### src/rtl/dbg_run_ctrl.sv
// dbg_run_ctrl
// ------------
// Run controller that sits between the UART receiver and the MIPS datapath.
// Command bytes from the UART select single step, N-step, free run (to HALT
// or to a PC breakpoint) and datapath reset.  The datapath advances only on
// cycles where dp_clk_en is high.  Every step/run ends with a snapshot dump
// requested from the dumper.
//
// Handshakes: rx_rdy and dump_done are one-cycle strobes sampled on posedge
// clk; dump_req is a level that stays high from DUMP entry up to and
// including the cycle in which dump_done is seen (it drops on that edge).
//
// Ports
//   clk        system clock, all logic on posedge
//   reset_n    asynchronous active-low reset
//   rx_rdy     strobe: rx_bus holds a new byte
//   rx_bus     received byte
//   dp_pc      datapath PC (IF stage)
//   dp_halt    datapath retired HALT (level until dp_reset)
//   dump_done  strobe: dumper finished the snapshot
//   dp_clk_en  datapath advances one cycle on each clk where high
//   dp_reset   synchronous reset to the datapath (registered)
//   dump_req   level request to the dumper
//   bp_valid   breakpoint armed (registered)
//   busy       state is neither IDLE nor HALTED (registered)
//   dbg_state  current FSM state, for debug/checkers
//
// Command bytes: 'p' step 1, 'n'+N step N, 'c' run, 'b'+4 bytes (MSB first)
// set breakpoint, 'x' clear breakpoint, 'r' datapath reset.

module dbg_run_ctrl #(
  parameter int PC_W      = 32,  // datapath PC / breakpoint width (<= 32)
  parameter int RESET_CYC = 4    // dp_reset length for 'r' (>= 1)
) (
  input  logic            clk,
  input  logic            reset_n,
  input  logic            rx_rdy,
  input  logic [7:0]      rx_bus,
  input  logic [PC_W-1:0] dp_pc,
  input  logic            dp_halt,
  input  logic            dump_done,
  output logic            dp_clk_en,
  output logic            dp_reset,
  output logic            dump_req,
  output logic            bp_valid,
  output logic            busy,
  output logic [2:0]      dbg_state
);

  localparam logic [7:0] CMD_STEP1 = 8'h70;  // 'p'
  localparam logic [7:0] CMD_STEPN = 8'h6E;  // 'n'
  localparam logic [7:0] CMD_RUN   = 8'h63;  // 'c'
  localparam logic [7:0] CMD_BP    = 8'h62;  // 'b'
  localparam logic [7:0] CMD_CLRBP = 8'h78;  // 'x'
  localparam logic [7:0] CMD_RST   = 8'h72;  // 'r'

  localparam int RC_W = (RESET_CYC > 1) ? $clog2(RESET_CYC) : 1;

  typedef enum logic [2:0] {
    S_IDLE   = 3'd0,
    S_ARG    = 3'd1,
    S_STEP   = 3'd2,
    S_RUN    = 3'd3,
    S_RST    = 3'd4,
    S_DUMP   = 3'd5,
    S_HALTED = 3'd6
  } state_t;

  state_t            state;
  state_t            state_next;
  logic [7:0]        cnt;        // remaining step count
  logic [PC_W-1:0]   bp_addr;
  logic [23:0]       arg_shift;  // first three breakpoint bytes
  logic [1:0]        byte_idx;   // breakpoint bytes received so far
  logic              arg_is_bp;  // ARG collects 'b' (1) or 'n' (0) argument
  logic              first;      // high only on the first RUN cycle
  logic [RC_W-1:0]   rst_cnt;    // dp_reset cycles left after the current one
  logic              run_stop;
  logic [31:0]       bp_word;

  // Fourth breakpoint byte arrives on rx_bus; assemble the full word here.
  assign bp_word   = {arg_shift, rx_bus};

  // The breakpoint compare is masked on the first RUN cycle so that 'c'
  // can leave a PC that already sits on the breakpoint.
  assign run_stop  = dp_halt | (bp_valid & (dp_pc == bp_addr) & ~first);

  assign dbg_state = state;

  // Next state and Moore/combinational outputs.
  always_comb begin
    state_next = state;
    dp_clk_en  = 1'b0;
    dump_req   = 1'b0;
    case (state)
      S_IDLE: begin
        if (rx_rdy) begin
          case (rx_bus)
            CMD_STEP1:        state_next = S_STEP;
            CMD_STEPN, CMD_BP: state_next = S_ARG;
            CMD_RUN:          state_next = S_RUN;
            CMD_RST:          state_next = S_RST;
            default:          state_next = S_IDLE;
          endcase
        end
      end
      S_ARG: begin
        if (rx_rdy) begin
          if (arg_is_bp) begin
            if (byte_idx == 2'd3) state_next = S_IDLE;
          end else begin
            state_next = (rx_bus == 8'd0) ? S_DUMP : S_STEP;
          end
        end
      end
      S_STEP: begin
        // A halted datapath must not see another enable.
        if (dp_halt) begin
          state_next = S_DUMP;
        end else begin
          dp_clk_en = 1'b1;
          if (cnt <= 8'd1) state_next = S_DUMP;
        end
      end
      S_RUN: begin
        dp_clk_en = ~run_stop;
        if (run_stop) state_next = S_DUMP;
      end
      S_DUMP: begin
        dump_req = 1'b1;
        if (dump_done) state_next = dp_halt ? S_HALTED : S_IDLE;
      end
      S_HALTED: begin
        if (rx_rdy && (rx_bus == CMD_RST)) state_next = S_RST;
      end
      S_RST: begin
        if (rst_cnt == '0) state_next = S_IDLE;
      end
      default: state_next = S_IDLE;
    endcase
  end

  // State register and datapath registers.
  always_ff @(posedge clk or negedge reset_n) begin
    if (!reset_n) begin
      state     <= S_IDLE;
      busy      <= 1'b0;
      dp_reset  <= 1'b0;
      bp_valid  <= 1'b0;
      bp_addr   <= '0;
      cnt       <= 8'd0;
      arg_shift <= 24'd0;
      byte_idx  <= 2'd0;
      arg_is_bp <= 1'b0;
      first     <= 1'b0;
      rst_cnt   <= '0;
    end else begin
      state    <= state_next;
      busy     <= (state_next != S_IDLE) && (state_next != S_HALTED);
      dp_reset <= (state_next == S_RST);
      first    <= (state_next == S_RUN) && (state != S_RUN);

      if ((state_next == S_RST) && (state != S_RST)) begin
        rst_cnt <= RC_W'(RESET_CYC - 1);
      end else if ((state == S_RST) && (rst_cnt != '0)) begin
        rst_cnt <= rst_cnt - RC_W'(1);
      end

      case (state)
        S_IDLE: begin
          if (rx_rdy) begin
            case (rx_bus)
              CMD_STEP1: cnt <= 8'd1;
              CMD_STEPN: begin
                arg_is_bp <= 1'b0;
                byte_idx  <= 2'd0;
              end
              CMD_BP: begin
                arg_is_bp <= 1'b1;
                byte_idx  <= 2'd0;
              end
              CMD_CLRBP: bp_valid <= 1'b0;
              default: ;
            endcase
          end
        end
        S_ARG: begin
          if (rx_rdy) begin
            if (arg_is_bp) begin
              arg_shift <= {arg_shift[15:0], rx_bus};
              byte_idx  <= byte_idx + 2'd1;
              if (byte_idx == 2'd3) begin
                bp_addr  <= bp_word[PC_W-1:0];
                bp_valid <= 1'b1;
              end
            end else begin
              cnt <= rx_bus;
            end
          end
        end
        S_STEP: begin
          // Saturating decrement: the counter never wraps below zero.
          if (dp_clk_en && (cnt != 8'd0)) cnt <= cnt - 8'd1;
        end
        default: ;
      endcase
    end
  end

endmodule

### config.mk
export PLATFORM = asap7
export DESIGN_NAME = dbg_run_ctrl
export DESIGN_NICKNAME = d
export VERILOG_FILES = /design/src/rtl/dbg_run_ctrl.sv
export SDC_FILE = /design/constraint.sdc
export NUM_CORES = 1
export LEC_CHECK = 0
export ABC_CLOCK_PERIOD_IN_PS = 1220
export BUFFER_PORTS_ARGS = -buffer_cell BUFx4_ASAP7_75t_R
export CAP_MARGIN = 20
export CORE_MARGIN = 1
export CORE_UTILIZATION = 30
export CORNER = WC
export DETAILED_ROUTE_END_ITERATION = 8
export PLACE_DENSITY = 0.5
export REMOVE_ABC_BUFFERS = 1
export SKIP_LAST_GASP = 1
export SLEW_MARGIN = 20
export SYNTH_ARGS = -nofsm -noshare
export SYNTH_HDL_FRONTEND = slang
export SYNTH_SLANG_ARGS = --single-unit
### constraint.sdc
# times in ps, capacitances in fF
create_clock -name clk -period 1220 [get_ports clk]
set_input_delay 122 -clock clk [delete_from_list [all_inputs] [get_ports clk]]
set_output_delay 122 -clock clk [all_outputs]
set_load 1 [all_outputs]
==> results of run 1 <==
-- critical path: cells and delay by family, from the launching register on --
family,cells,cell delay [ps]
compound gates,2,83
simple gates,4,202
buf+inv,1,40
flops,1,111
-- area by class of cell --
type / count / area share (%)
Inverter: 27 / 1.88
Timing Repair Buffer: 59 / 8.18
Tie cell: 76 / 4.52
Tap cell: 104 / 4.12
Clock buffer: 12 / 2.00
Multi-Input combinational cell: 268 / 39.6
Clock inverter: 4 / 0.495
Sequential cell: 76 / 39.2
-- per-stage QoR --
step                      hold slack (ps)  util (%)
after floorplan                      78.0         -
after global placement               81.5      35.7
after detailed placement             83.6      35.7
after CTS                            61.7      36.6
after global routing                 58.3      36.8
final                                59.1      36.8
-- flip-flops by register name, summed over array words and instances, names as in the netlist --
signal and count:
arg_is_bp 1, arg_shift 24, bp_addr 32, bp_valid 1
busy 1, byte_idx 2, cnt 8, dbg_state 3
dp_reset 1, first 1, rst_cnt 2
-- report_power, final --
group	switching, mW	internal, mW	total [mW]
sequential	0.00613	0.0545	0.0609
combinational	0.0233	0.0239	0.0478
clock	0.0212	0.0188	0.0400
total	0.0506	0.0972	0.149
-- layer usage --
layer	part of all wire, %	vias to the layer above
M1	-	1524
M2	41	2364
M3	48	202
M4	8.0	38
M5	2.7	0
M6	0	0
M7	0	-
-- kinds of logic after synthesis --
group	after synthesis	synth area share, %
flops	76	47.0
other cells	1	0.0714
simple gates	125	19.4
xor+xnor	28	7.57
buf+inv	47	5.24
compound gates	115	20.6
-- cells in the mapped netlist, types with 10 or more instances --
master       count
AO21x1          31
AND3x1          29
XOR2x1          10
DFFASRHQNx1     76
AND2x2          28
XOR2x2          17
BUFx2           13
NOR2x1          25
INVx1           23
AOI21x1         44
-- worst max path at each step --
stage | startpoint | end | slack (ps) | depth (start not counted)
finish | bp_addr[25]$_DFFE_PN0P_ | dp_clk_en | 566 | 7
global route | bp_addr[30]$_DFFE_PN0P_ | dp_clk_en | 546 | 7
CTS | bp_addr[9]$_DFFE_PN0P_ | dp_clk_en | 564 | 7
detailed placement | dp_pc[26] | dp_clk_en | 634 | 8
global placement | dp_pc[26] | dp_clk_en | 634 | 8
floorplan | arg_is_bp$_DFFE_PN0P_ | bp_addr[10]$_DFFE_PN0P_ | 652 | 4
==> run_summary.xml, run 1 <==
<?xml version="1.0" encoding="UTF-8"?>
<metrics>
  <group name="floorplanning">
    <metric name="die_x" unit="µm">16.3</metric>
    <metric name="die_y" unit="µm">16.3</metric>
    <metric name="start_util" unit="%">30.6</metric>
    <metric name="num_io_pins" unit="">53</metric>
    <metric name="die_area" unit="µm²">265</metric>
    <metric name="design.core.area" unit="µm²">200</metric>
    <metric name="floorplan.rows" unit="">52</metric>
  </group>
  <group name="setup_path">
    <metric name="required" unit="ps">1098</metric>
    <metric name="worstPathCellList" unit="">OA22x2, AND4x1, AND4x1, AND5x2, NOR2x1, AO21x1, BUFx4</metric>
    <metric name="critical-path-top-cell-by-count" unit="">AND4x1</metric>
    <metric name="timing.reg2reg.setup_slack" unit="ps">641</metric>
    <metric name="critical_r2r_launch" unit="">dbg_state[0]$_DFF_PN0_</metric>
    <metric name="worst-r2r-cell-count" unit="">6</metric>
    <metric name="critical_path_class" unit="">register to output pin</metric>
    <metric name="timing.critical_path.slowest_cell_delay" unit="ps">111</metric>
    <metric name="crit_path_max_fanout" unit="">3</metric>
    <metric name="critical_path.reg2reg.endpoint" unit="">bp_addr[27]$_DFFE_PN0P_</metric>
    <metric name="crit_path_end_kind" unit="">output pin</metric>
    <metric name="critical_path.slowest_cell" unit="">DFFASRHQNx1</metric>
    <metric name="critPathArrivalTime" unit="ps">532</metric>
    <metric name="critical_path.startpoint_type" unit="">register</metric>
  </group>
  <group name="final_layout">
    <metric name="seqCellArea" unit="µm²">28.8</metric>
    <metric name="number_of_nets_in_the_final_layout" unit="">562</metric>
    <metric name="finalInstanceArea" unit="µm²">73.6</metric>
    <metric name="synthesis_to_layout_area_growth" unit="%">20.2</metric>
    <metric name="n_fill_cell" unit="">978</metric>
    <metric name="share_of_post_route_cells_with_drive_strength_above_1" unit="%">28.9</metric>
    <metric name="num_antenna_cells" unit="">0</metric>
    <metric name="instances_no_fill" unit="">626</metric>
    <metric name="multi_input_area" unit="µm²">29.2</metric>
    <metric name="mostFrequentLayoutCells" unit="">DFFASRHQNx1 (76), TIEHIx1 (76), BUFx4 (61)</metric>
  </group>
  <group name="global_route">
    <metric name="top_usage_layer" unit="">M2</metric>
    <metric name="grtUsagem3" unit="%">12.2</metric>
    <metric name="grt.m4_usage" unit="%">2.23</metric>
    <metric name="grtUsagem2" unit="%">14.6</metric>
    <metric name="grtUsageTotal" unit="%">6.27</metric>
    <metric name="grt_residual_overflow" unit="">0</metric>
    <metric name="first_global_vias" unit="">4066</metric>
    <metric name="grt_first_pass_wirelength" unit="mm">2.09</metric>
    <metric name="grt_max_degree" unit="">52</metric>
  </group>
  <group name="clocking">
    <metric name="post-cts-setup-buffer-count" unit="">0</metric>
    <metric name="clkSlewWorstSetupHoldPaths" unit="ps">37</metric>
    <metric name="post_cts_resize_count" unit="">0</metric>
    <metric name="cts_root_buffer" unit="">BUFx4</metric>
    <metric name="cts_inserted_buffers" unit="">9</metric>
    <metric name="clkSinkCount" unit="">76</metric>
    <metric name="clkLatencyLatePin" unit="ps">95</metric>
    <metric name="clock_path_buffers" unit="">2</metric>
    <metric name="tritoncts" unit="">done</metric>
    <metric name="postCtsHoldBufs" unit="">0</metric>
    <metric name="cts_max_level" unit="">3</metric>
  </group>
  <group name="sta">
    <metric name="post-route-worst-setup-slack" unit="ps">566</metric>
    <metric name="final-hold-violation-count" unit="">0</metric>
    <metric name="timing_worst_slew_pin_value" unit="ps">230</metric>
    <metric name="period_minus_slack" unit="ps">654</metric>
    <metric name="setup_repair_after_global_routing_missed_its_margin" unit="">false</metric>
    <metric name="achievable-frequency" unit="MHz">1530</metric>
    <metric name="setup-violations-final" unit="">0</metric>
    <metric name="slew_viol_final" unit="">0</metric>
    <metric name="final.period_utilization" unit="%">53.6</metric>
    <metric name="maxSlewHeadroom" unit="%">28.1</metric>
    <metric name="fin_setup_tns" unit="ps">0</metric>
    <metric name="clock_skew" unit="ps">6.38</metric>
  </group>
  <group name="placed_design">
    <metric name="pre_cts_slack" unit="ps">634</metric>
    <metric name="port_buffers" unit="">52</metric>
    <metric name="place_inst" unit="">608</metric>
    <metric name="half_perimeter_wire_length_after_placement" unit="µm">929</metric>
    <metric name="post_dp_cell_area" unit="µm²">71.4</metric>
    <metric name="placer_congestion" unit="">0.537</metric>
  </group>
  <group name="synth">
    <metric name="syn_warnings" unit="">1</metric>
    <metric name="ys.flop_type" unit="">DFFASRHQNx1</metric>
    <metric name="netlist-cell-type-count" unit="">39</metric>
    <metric name="synthDominantAreaCellType" unit="">DFFASRHQNx1</metric>
    <metric name="yosys_register_bits" unit="">76</metric>
    <metric name="synthesis.instances" unit="">392</metric>
    <metric name="netlist_top_cells_area" unit="">DFFASRHQNx1 (47%), AOI21x1 (8.4%), XOR2x2 (4.5%)</metric>
    <metric name="avgSynthCellArea" unit="µm²">0.156</metric>
    <metric name="post_synth_instance_area" unit="µm²">61.2</metric>
    <metric name="post-synth-top-area-fraction" unit="%">47.0</metric>
    <metric name="postSynth.asyncResetShare" unit="%">100</metric>
    <metric name="synth-seq-area-share" unit="%">47.0</metric>
  </group>
  <group name="drt">
    <metric name="dr_wl_m4" unit="µm">104</metric>
    <metric name="wire_length_on_m2" unit="µm">533</metric>
    <metric name="route.antenna.remaining_nets" unit="">0</metric>
    <metric name="post_drt_via_cell_ratio" unit="">6.59</metric>
    <metric name="detail_route.iter0.violations" unit="">82</metric>
    <metric name="dr_wl_m3" unit="µm">630</metric>
    <metric name="wire_per_inst" unit="µm">2.08</metric>
    <metric name="detail_route.drc_violations" unit="">0</metric>
    <metric name="route.final.wire_length" unit="mm">1.30</metric>
    <metric name="route.vias.total" unit="">4128</metric>
    <metric name="drt_first_pass_iters" unit="">2</metric>
  </group>
  <group name="status">
    <metric name="status" unit="">complete, no violations</metric>
  </group>
  <group name="power_and_ir_drop">
    <metric name="report.power.total" unit="mW">0.149</metric>
    <metric name="pwr_density" unit="nW/µm²">2020</metric>
    <metric name="ir_drop" unit="mV">0.723</metric>
    <metric name="p_leak" unit="nW">787</metric>
  </group>
  <group name="worst_hold_path">
    <metric name="hp-class" unit="">input pin to asynchronous set/reset pin</metric>
  </group>
  <group name="flow_run">
    <metric name="maxCapViolations" unit="">0</metric>
  </group>
</metrics>
Power figures use the tool's default switching activity.
==> run 2, diff against run 1 <==
--- a/config.mk
+++ b/config.mk
@@ -5,14 +5,14 @@
 export SDC_FILE = /design/constraint.sdc
 export NUM_CORES = 1
 export LEC_CHECK = 0
-export ABC_CLOCK_PERIOD_IN_PS = 1220
+export ABC_CLOCK_PERIOD_IN_PS = 600
 export BUFFER_PORTS_ARGS = -buffer_cell BUFx4_ASAP7_75t_R
 export CAP_MARGIN = 20
 export CORE_MARGIN = 1
 export CORE_UTILIZATION = 30
 export CORNER = WC
 export DETAILED_ROUTE_END_ITERATION = 8
-export PLACE_DENSITY = 0.5
+export PLACE_DENSITY = 0.52
 export REMOVE_ABC_BUFFERS = 1
 export SKIP_LAST_GASP = 1
 export SLEW_MARGIN = 20
==> constraint.sdc (replaced) <==
# times in ps, capacitances in fF
create_clock -name clk -period 600 [get_ports clk]
set_input_delay 60 -clock clk [delete_from_list [all_inputs] [get_ports clk]]
set_output_delay 60 -clock clk [all_outputs]
set_load 1 [all_outputs]
==> run 2 against run 1 <==
Worst setup slack got worse by 540 ps. Combinational power grew 110%. Core utilization increased by 0.68 points. Final cell count up 2.6%. Critical path depth is the same. Die area unchanged. Register-to-register slack got worse by 580 ps. Sequential cell count stayed put. Clock power is 94% higher. Critical endpoint unchanged.
==> run_summary.xml, run 2 (synthesis results as in run 1) <==
<?xml version="1.0" encoding="UTF-8"?>
<metrics>
  <group name="clocking">
    <metric name="clock_path_buffers" unit="">2</metric>
    <metric name="cts_max_level" unit="">3</metric>
    <metric name="clkLatencyLatePin" unit="ps">93</metric>
    <metric name="cts_root_buffer" unit="">BUFx4</metric>
    <metric name="cts_inserted_buffers" unit="">9</metric>
    <metric name="tritoncts" unit="">done</metric>
    <metric name="clkSlewWorstSetupHoldPaths" unit="ps">38</metric>
    <metric name="clkSinkCount" unit="">76</metric>
  </group>
  <group name="status">
    <metric name="status" unit="">complete, no violations</metric>
  </group>
  <group name="floorplanning">
    <metric name="design.core.area" unit="µm²">200</metric>
    <metric name="die_area" unit="µm²">265</metric>
    <metric name="num_io_pins" unit="">53</metric>
    <metric name="floorplan.rows" unit="">52</metric>
    <metric name="start_util" unit="%">30.6</metric>
    <metric name="die_y" unit="µm">16.3</metric>
    <metric name="die_x" unit="µm">16.3</metric>
  </group>
  <group name="sta">
    <metric name="period_minus_slack" unit="ps">579</metric>
    <metric name="timing.hold.ws" unit="ps">16.6</metric>
    <metric name="post-route-worst-setup-slack" unit="ps">21.2</metric>
    <metric name="fin_setup_tns" unit="ps">0</metric>
    <metric name="timing_worst_slew_pin_value" unit="ps">205</metric>
    <metric name="final.period_utilization" unit="%">96.5</metric>
    <metric name="final-hold-violation-count" unit="">0</metric>
    <metric name="slew_viol_final" unit="">0</metric>
    <metric name="setup-violations-final" unit="">0</metric>
    <metric name="maxSlewHeadroom" unit="%">36.0</metric>
    <metric name="setup_repair_after_global_routing_missed_its_margin" unit="">false</metric>
    <metric name="achievable-frequency" unit="MHz">1730</metric>
    <metric name="clock_skew" unit="ps">5.46</metric>
  </group>
  <group name="drt">
    <metric name="dr_wl_m3" unit="µm">596</metric>
    <metric name="detail_route.drc_violations" unit="">0</metric>
    <metric name="wire_length_on_m2" unit="µm">555</metric>
    <metric name="dr_wl_m4" unit="µm">93</metric>
    <metric name="post_drt_via_cell_ratio" unit="">6.49</metric>
    <metric name="detail_route.iter0.violations" unit="">124</metric>
    <metric name="wire_per_inst" unit="µm">2.00</metric>
    <metric name="route.vias.total" unit="">4165</metric>
    <metric name="highest_metal_layer_with_signal_wires" unit="">M5</metric>
    <metric name="route.final.wire_length" unit="mm">1.29</metric>
    <metric name="route.antenna.remaining_nets" unit="">0</metric>
    <metric name="drt_first_pass_iters" unit="">4</metric>
  </group>
  <group name="placed_design">
    <metric name="port_buffers" unit="">52</metric>
    <metric name="placer_congestion" unit="">0.522</metric>
    <metric name="half_perimeter_wire_length_after_placement" unit="µm">949</metric>
    <metric name="pre_cts_slack" unit="ps">70.7</metric>
    <metric name="post_dp_cell_area" unit="µm²">71.7</metric>
    <metric name="place_inst" unit="">612</metric>
  </group>
  <group name="setup_path">
    <metric name="required" unit="ps">540</metric>
    <metric name="critical_path_buf_inv_count" unit="">1</metric>
    <metric name="critical-path-top-cell-by-count" unit="">AND4x1</metric>
    <metric name="crit_path_max_fanout" unit="">2</metric>
    <metric name="critical_path_class" unit="">register to output pin</metric>
    <metric name="worstPathCellList" unit="">XOR2x2, AND4x1, AND4x1, AND5x2, NOR2x1, AO21x1, BUFx4f</metric>
    <metric name="crit_path_end_kind" unit="">output pin</metric>
    <metric name="timing.critical_path.slowest_cell_delay" unit="ps">112</metric>
    <metric name="critPathArrivalTime" unit="ps">519</metric>
    <metric name="critical_path.slowest_cell" unit="">DFFASRHQNx1</metric>
    <metric name="path_delay_family" unit="">simple AND/OR/NAND/NOR gates</metric>
    <metric name="critical_path.startpoint_type" unit="">register</metric>
  </group>
  <group name="worst_hold_path">
    <metric name="hp-class" unit="">input pin to register</metric>
  </group>
  <group name="final_layout">
    <metric name="finalInstanceArea" unit="µm²">74.9</metric>
    <metric name="num_antenna_cells" unit="">0</metric>
    <metric name="largest-register" unit="">bp_addr</metric>
    <metric name="mostFrequentLayoutCells" unit="">DFFASRHQNx1 (76), TIEHIx1 (76), BUFx4 (60)</metric>
    <metric name="largest_register_ffs" unit="">32</metric>
    <metric name="reg_top3" unit="">bp_addr: 32 flops, arg_shift: 24 flops, cnt: 8 flops</metric>
    <metric name="share_of_post_route_cells_with_drive_strength_above_1" unit="%">31.0</metric>
    <metric name="number_of_nets_in_the_final_layout" unit="">578</metric>
    <metric name="synthesis_to_layout_area_growth" unit="%">22.4</metric>
    <metric name="instances_no_fill" unit="">642</metric>
  </group>
  <group name="global_route">
    <metric name="grt_residual_overflow" unit="">0</metric>
    <metric name="first_global_vias" unit="">4021</metric>
    <metric name="grt_first_pass_wirelength" unit="mm">2.07</metric>
    <metric name="grtUsageTotal" unit="%">6.12</metric>
    <metric name="grt_max_degree" unit="">62</metric>
  </group>
  <group name="power_and_ir_drop">
    <metric name="pwr_density" unit="nW/µm²">4000</metric>
    <metric name="p_leak" unit="nW">815</metric>
    <metric name="ir_drop" unit="mV">1.28</metric>
  </group>
  <group name="flow_run">
    <metric name="maxCapViolations" unit="">0</metric>
  </group>
</metrics>
run 2: cell count changes in the layout (fill, tap and decap cells not counted), sizes merged:
| cell | change |
|---|---|
| BUF | +16 |
run 2: layer usage:
layer | vias up | GRT usage [%]
M7 | - | 0
M2 | 2384 | 14.8
M6 | 0 | 0
M3 | 188 | 11.4
M1 | 1556 | -
M5 | 0 | 2.10
M4 | 37 | 1.67
run 2: worst paths after layout:
kind                       slack, ps  cells after the start                      start                         to
max reg2reg                       64                      8     dbg_state[2]$_DFF_PN0_     rst_cnt[1]$_DFFE_PN0P_
min reg2reg                       83                      1  arg_shift[23]$_DFFE_PN0P_  arg_shift[23]$_DFFE_PN0P_
max                               21                      7     bp_addr[6]$_DFFE_PN0P_                  dp_clk_en
min in group asynchronous         19                      3                    reset_n    bp_addr[17]$_DFFE_PN0P_
max in group asynchronous        512                      4                    reset_n         cnt[6]$_DFFE_PN0P_
min                               17                      2                  rx_bus[7]   arg_shift[7]$_DFFE_PN0P_
run 2: area by class of cell:
class,instances,area (µm²)
clock inverters,4,0.394
inverters,27,1.39
flip-flops and latches,76,28.8
fillers,996,125
well taps,104,3.03
repair buffers,75,7.48
multi-input cells,268,29.2
tie cells,76,3.32
clock buffers,12,1.34
run 2: where the power goes:
group	internal (mW)	total, mW	switching [mW]
Clock	0.0343	0.0775	0.0431
Sequential	0.111	0.123	0.0121
Combinational	0.0506	0.0991	0.0480
run 2: repair_timing:
action | in CTS | in global routing
hold buffers | 0 | 2
resized for setup | 0 | 1
hold endpoints to repair | 0 | 13
setup buffers | 0 | 10
setup endpoints to repair | 0 | 1
run 2: stage by stage:
stage / utilization (%) / total power, mW
2_1_floorplan: - / 0.198
3_3_place_gp: 35.8 / 0.224
3_5_place_dp: 35.8 / 0.224
4_1_cts: 36.7 / 0.301
5_1_grt: 37.4 / 0.312
6_report: 37.4 / 0.300
==> run 3, diff against run 2 <==
--- a/config.mk
+++ b/config.mk
@@ -11,9 +11,10 @@
 export CORE_MARGIN = 1
 export CORE_UTILIZATION = 30
 export CORNER = WC
+export CTS_CLUSTER_SIZE = 25
 export DETAILED_ROUTE_END_ITERATION = 8
 export PLACE_DENSITY = 0.52
-export REMOVE_ABC_BUFFERS = 1
+export SETUP_SLACK_MARGIN = 5.0
 export SKIP_LAST_GASP = 1
 export SLEW_MARGIN = 20
 export SYNTH_ARGS = -nofsm -noshare
==> run 3 against run 2 <==
Core utilization fell by 0.19 points. Largest cell class unchanged. Global-route usage hardly changed. Largest power group unchanged. Maximum frequency decreased by 0.14%. Critical path depth stayed put.
==> run_summary.xml, run 3 (synthesis results as in run 1) <==
<?xml version="1.0" encoding="UTF-8"?>
<metrics>
  <group name="status">
    <metric name="status" unit="">complete, no violations</metric>
  </group>
  <group name="floorplanning">
    <metric name="die_x" unit="µm">16.3</metric>
    <metric name="design.core.area" unit="µm²">200</metric>
    <metric name="die_area" unit="µm²">265</metric>
    <metric name="start_util" unit="%">30.6</metric>
    <metric name="floorplan.rows" unit="">52</metric>
    <metric name="die_y" unit="µm">16.3</metric>
    <metric name="num_io_pins" unit="">53</metric>
  </group>
  <group name="drt">
    <metric name="detail_route.iter0.violations" unit="">123</metric>
    <metric name="drt_first_pass_iters" unit="">3</metric>
    <metric name="route.final.wire_length" unit="mm">1.27</metric>
    <metric name="detail_route.drc_violations" unit="">0</metric>
    <metric name="route.vias.total" unit="">4166</metric>
    <metric name="wire_per_inst" unit="µm">1.98</metric>
    <metric name="route.antenna.remaining_nets" unit="">0</metric>
    <metric name="post_drt_via_cell_ratio" unit="">6.49</metric>
  </group>
  <group name="global_route">
    <metric name="grt_max_degree" unit="">62</metric>
    <metric name="grtUsageTotal" unit="%">6.14</metric>
    <metric name="first_global_vias" unit="">3974</metric>
    <metric name="grt_residual_overflow" unit="">0</metric>
    <metric name="grt_first_pass_wirelength" unit="mm">2.07</metric>
  </group>
  <group name="final_layout">
    <metric name="synthesis_to_layout_area_growth" unit="%">21.8</metric>
    <metric name="number_of_nets_in_the_final_layout" unit="">578</metric>
    <metric name="mostFrequentLayoutCells" unit="">DFFASRHQNx1 (76), TIEHIx1 (76), BUFx4 (60)</metric>
    <metric name="share_of_post_route_cells_with_drive_strength_above_1" unit="%">31.0</metric>
    <metric name="num_antenna_cells" unit="">0</metric>
    <metric name="largest_register_ffs" unit="">32</metric>
    <metric name="finalInstanceArea" unit="µm²">74.6</metric>
    <metric name="reg_top3" unit="">bp_addr: 32 flops, arg_shift: 24 flops, cnt: 8 flops</metric>
    <metric name="largest-register" unit="">bp_addr</metric>
    <metric name="instances_no_fill" unit="">642</metric>
    <metric name="n_fill_cell" unit="">972</metric>
  </group>
  <group name="clocking">
    <metric name="cts_inserted_buffers" unit="">9</metric>
    <metric name="clkSlewWorstSetupHoldPaths" unit="ps">39</metric>
    <metric name="clock_path_buffers" unit="">2</metric>
    <metric name="clkSinkCount" unit="">76</metric>
    <metric name="cts_max_level" unit="">3</metric>
    <metric name="postCtsHoldBufs" unit="">0</metric>
    <metric name="tritoncts" unit="">done</metric>
    <metric name="clkLatencyLatePin" unit="ps">95</metric>
    <metric name="cts_root_buffer" unit="">BUFx4</metric>
  </group>
  <group name="sta">
    <metric name="timing_worst_slew_pin_value" unit="ps">226</metric>
    <metric name="setup_repair_after_global_routing_missed_its_margin" unit="">true</metric>
    <metric name="slew_viol_final" unit="">0</metric>
    <metric name="final.period_utilization" unit="%">96.6</metric>
    <metric name="maxSlewHeadroom" unit="%">29.5</metric>
    <metric name="timing.hold.ws" unit="ps">1.32</metric>
    <metric name="setup-violations-final" unit="">0</metric>
    <metric name="period_minus_slack" unit="ps">580</metric>
    <metric name="clock_skew" unit="ps">7.07</metric>
    <metric name="achievable-frequency" unit="MHz">1730</metric>
    <metric name="final-hold-violation-count" unit="">0</metric>
  </group>
  <group name="placed_design">
    <metric name="port_buffers" unit="">52</metric>
    <metric name="placer_congestion" unit="">0.520</metric>
    <metric name="post_dp_cell_area" unit="µm²">71.9</metric>
    <metric name="half_perimeter_wire_length_after_placement" unit="µm">941</metric>
    <metric name="place_inst" unit="">613</metric>
  </group>
  <group name="worst_hold_path">
    <metric name="hp-class" unit="">input pin to asynchronous set/reset pin</metric>
  </group>
  <group name="setup_path">
    <metric name="crit_path_max_fanout" unit="">2</metric>
    <metric name="critical_path_class" unit="">register to output pin</metric>
    <metric name="required" unit="ps">540</metric>
    <metric name="critPathArrivalTime" unit="ps">520</metric>
    <metric name="critical_path.startpoint_type" unit="">register</metric>
    <metric name="crit_path_end_kind" unit="">output pin</metric>
  </group>
  <group name="power_and_ir_drop">
    <metric name="p_leak" unit="nW">811</metric>
    <metric name="ir_drop" unit="mV">1.33</metric>
    <metric name="pwr_density" unit="nW/µm²">4000</metric>
  </group>
  <group name="flow_run">
    <metric name="maxCapViolations" unit="">0</metric>
  </group>
</metrics>
[run 3: cell count changes in the layout (fill, tap and decap cells not counted)]
cell / before / now
BUFx12f: 1 / 0
BUFx16f: 1 / 0
BUFx2: 21 / 19
BUFx3: 0 / 2
BUFx6f: 0 / 1
INVx3: 0 / 3
INVx4: 2 / 1
INVx5: 1 / 0
[run 3: path summary, 6_finish.rpt]
check	start	end	slack, ps	cells after the start
setup / recovery	bp_addr[6]$_DFFE_PN0P_	dp_clk_en	20	7
hold / removal	reset_n	bp_addr[27]$_DFFE_PN0P_	1	1
setup reg to reg	bp_addr[6]$_DFFE_PN0P_	rst_cnt[0]$_DFFE_PN0P_	64	9
hold reg to reg	arg_shift[21]$_DFFE_PN0P_	arg_shift[21]$_DFFE_PN0P_	82	1
max in group asynchronous	reset_n	bp_addr[2]$_DFFE_PN0P_	440	2
min in group clk	rx_bus[1]	arg_shift[1]$_DFFE_PN0P_	15	2
[run 3: area by class of cell]
type / count / area [µm²] / share of cell area (%)
Multi-Input combinational cell: 268 / 29.2 / 39.1
Sequential cell: 76 / 28.8 / 38.6
Timing Repair Buffer: 75 / 7.14 / 9.58
Tie cell: 76 / 3.32 / 4.46
Tap cell: 104 / 3.03 / 4.07
Inverter: 27 / 1.39 / 1.86
Clock buffer: 11 / 1.27 / 1.70
Clock inverter: 5 / 0.423 / 0.567
[run 3: metal layers]
layer / routed length [µm] / track usage (%) / vias up
M1: - / - / 1558
M2: 524 / 14.4 / 2380
M3: 610 / 11.7 / 193
M4: 99 / 2.34 / 35
M5: 34 / 1.54 / 0
M6: 0 / 0 / 0
M7: 0 / 0 / -
[run 3: worst max-delay path, stage by stage (launching register included)]
cell and delay, ps:
DFFASRHQNx1 104, XOR2x2 59, AND4x1 42, AND4x1 56
AND5x2 68, NOR2x1 26, AO21x1 39, BUFx4f 29
[run 3: where the power goes]
| group | internal [mW] | total [mW] | switching [mW] | leakage (nW) |
|---|---|---|---|---|
| Sequential | 0.111 | 0.122 | 0.0105 | 213 |
| Clock | 0.0332 | 0.0759 | 0.0427 | 28.2 |
| Combinational | 0.0504 | 0.101 | 0.0498 | 570 |
[run 3: what timing repair did]
action	CTS	global route
endpoints found under the setup margin	1	1
hold endpoints to repair	0	0
gates resized for setup	0	1
setup buffers	1	12
pin swaps	0	5
gates cloned	0	0
[run 3: metrics by stage]
step                      worst slack [ps]  utilization (%)  power, mW  TNS [ps]
final                                 20.4             37.3      0.298         0
after global routing               -0.0385             37.3      0.310   -0.0385
after CTS                             6.22             36.8      0.300         0
after detailed placement              74.8             35.9      0.225         0
after global placement                84.3             35.9      0.224         0
after floorplan                        124                -      0.205         0
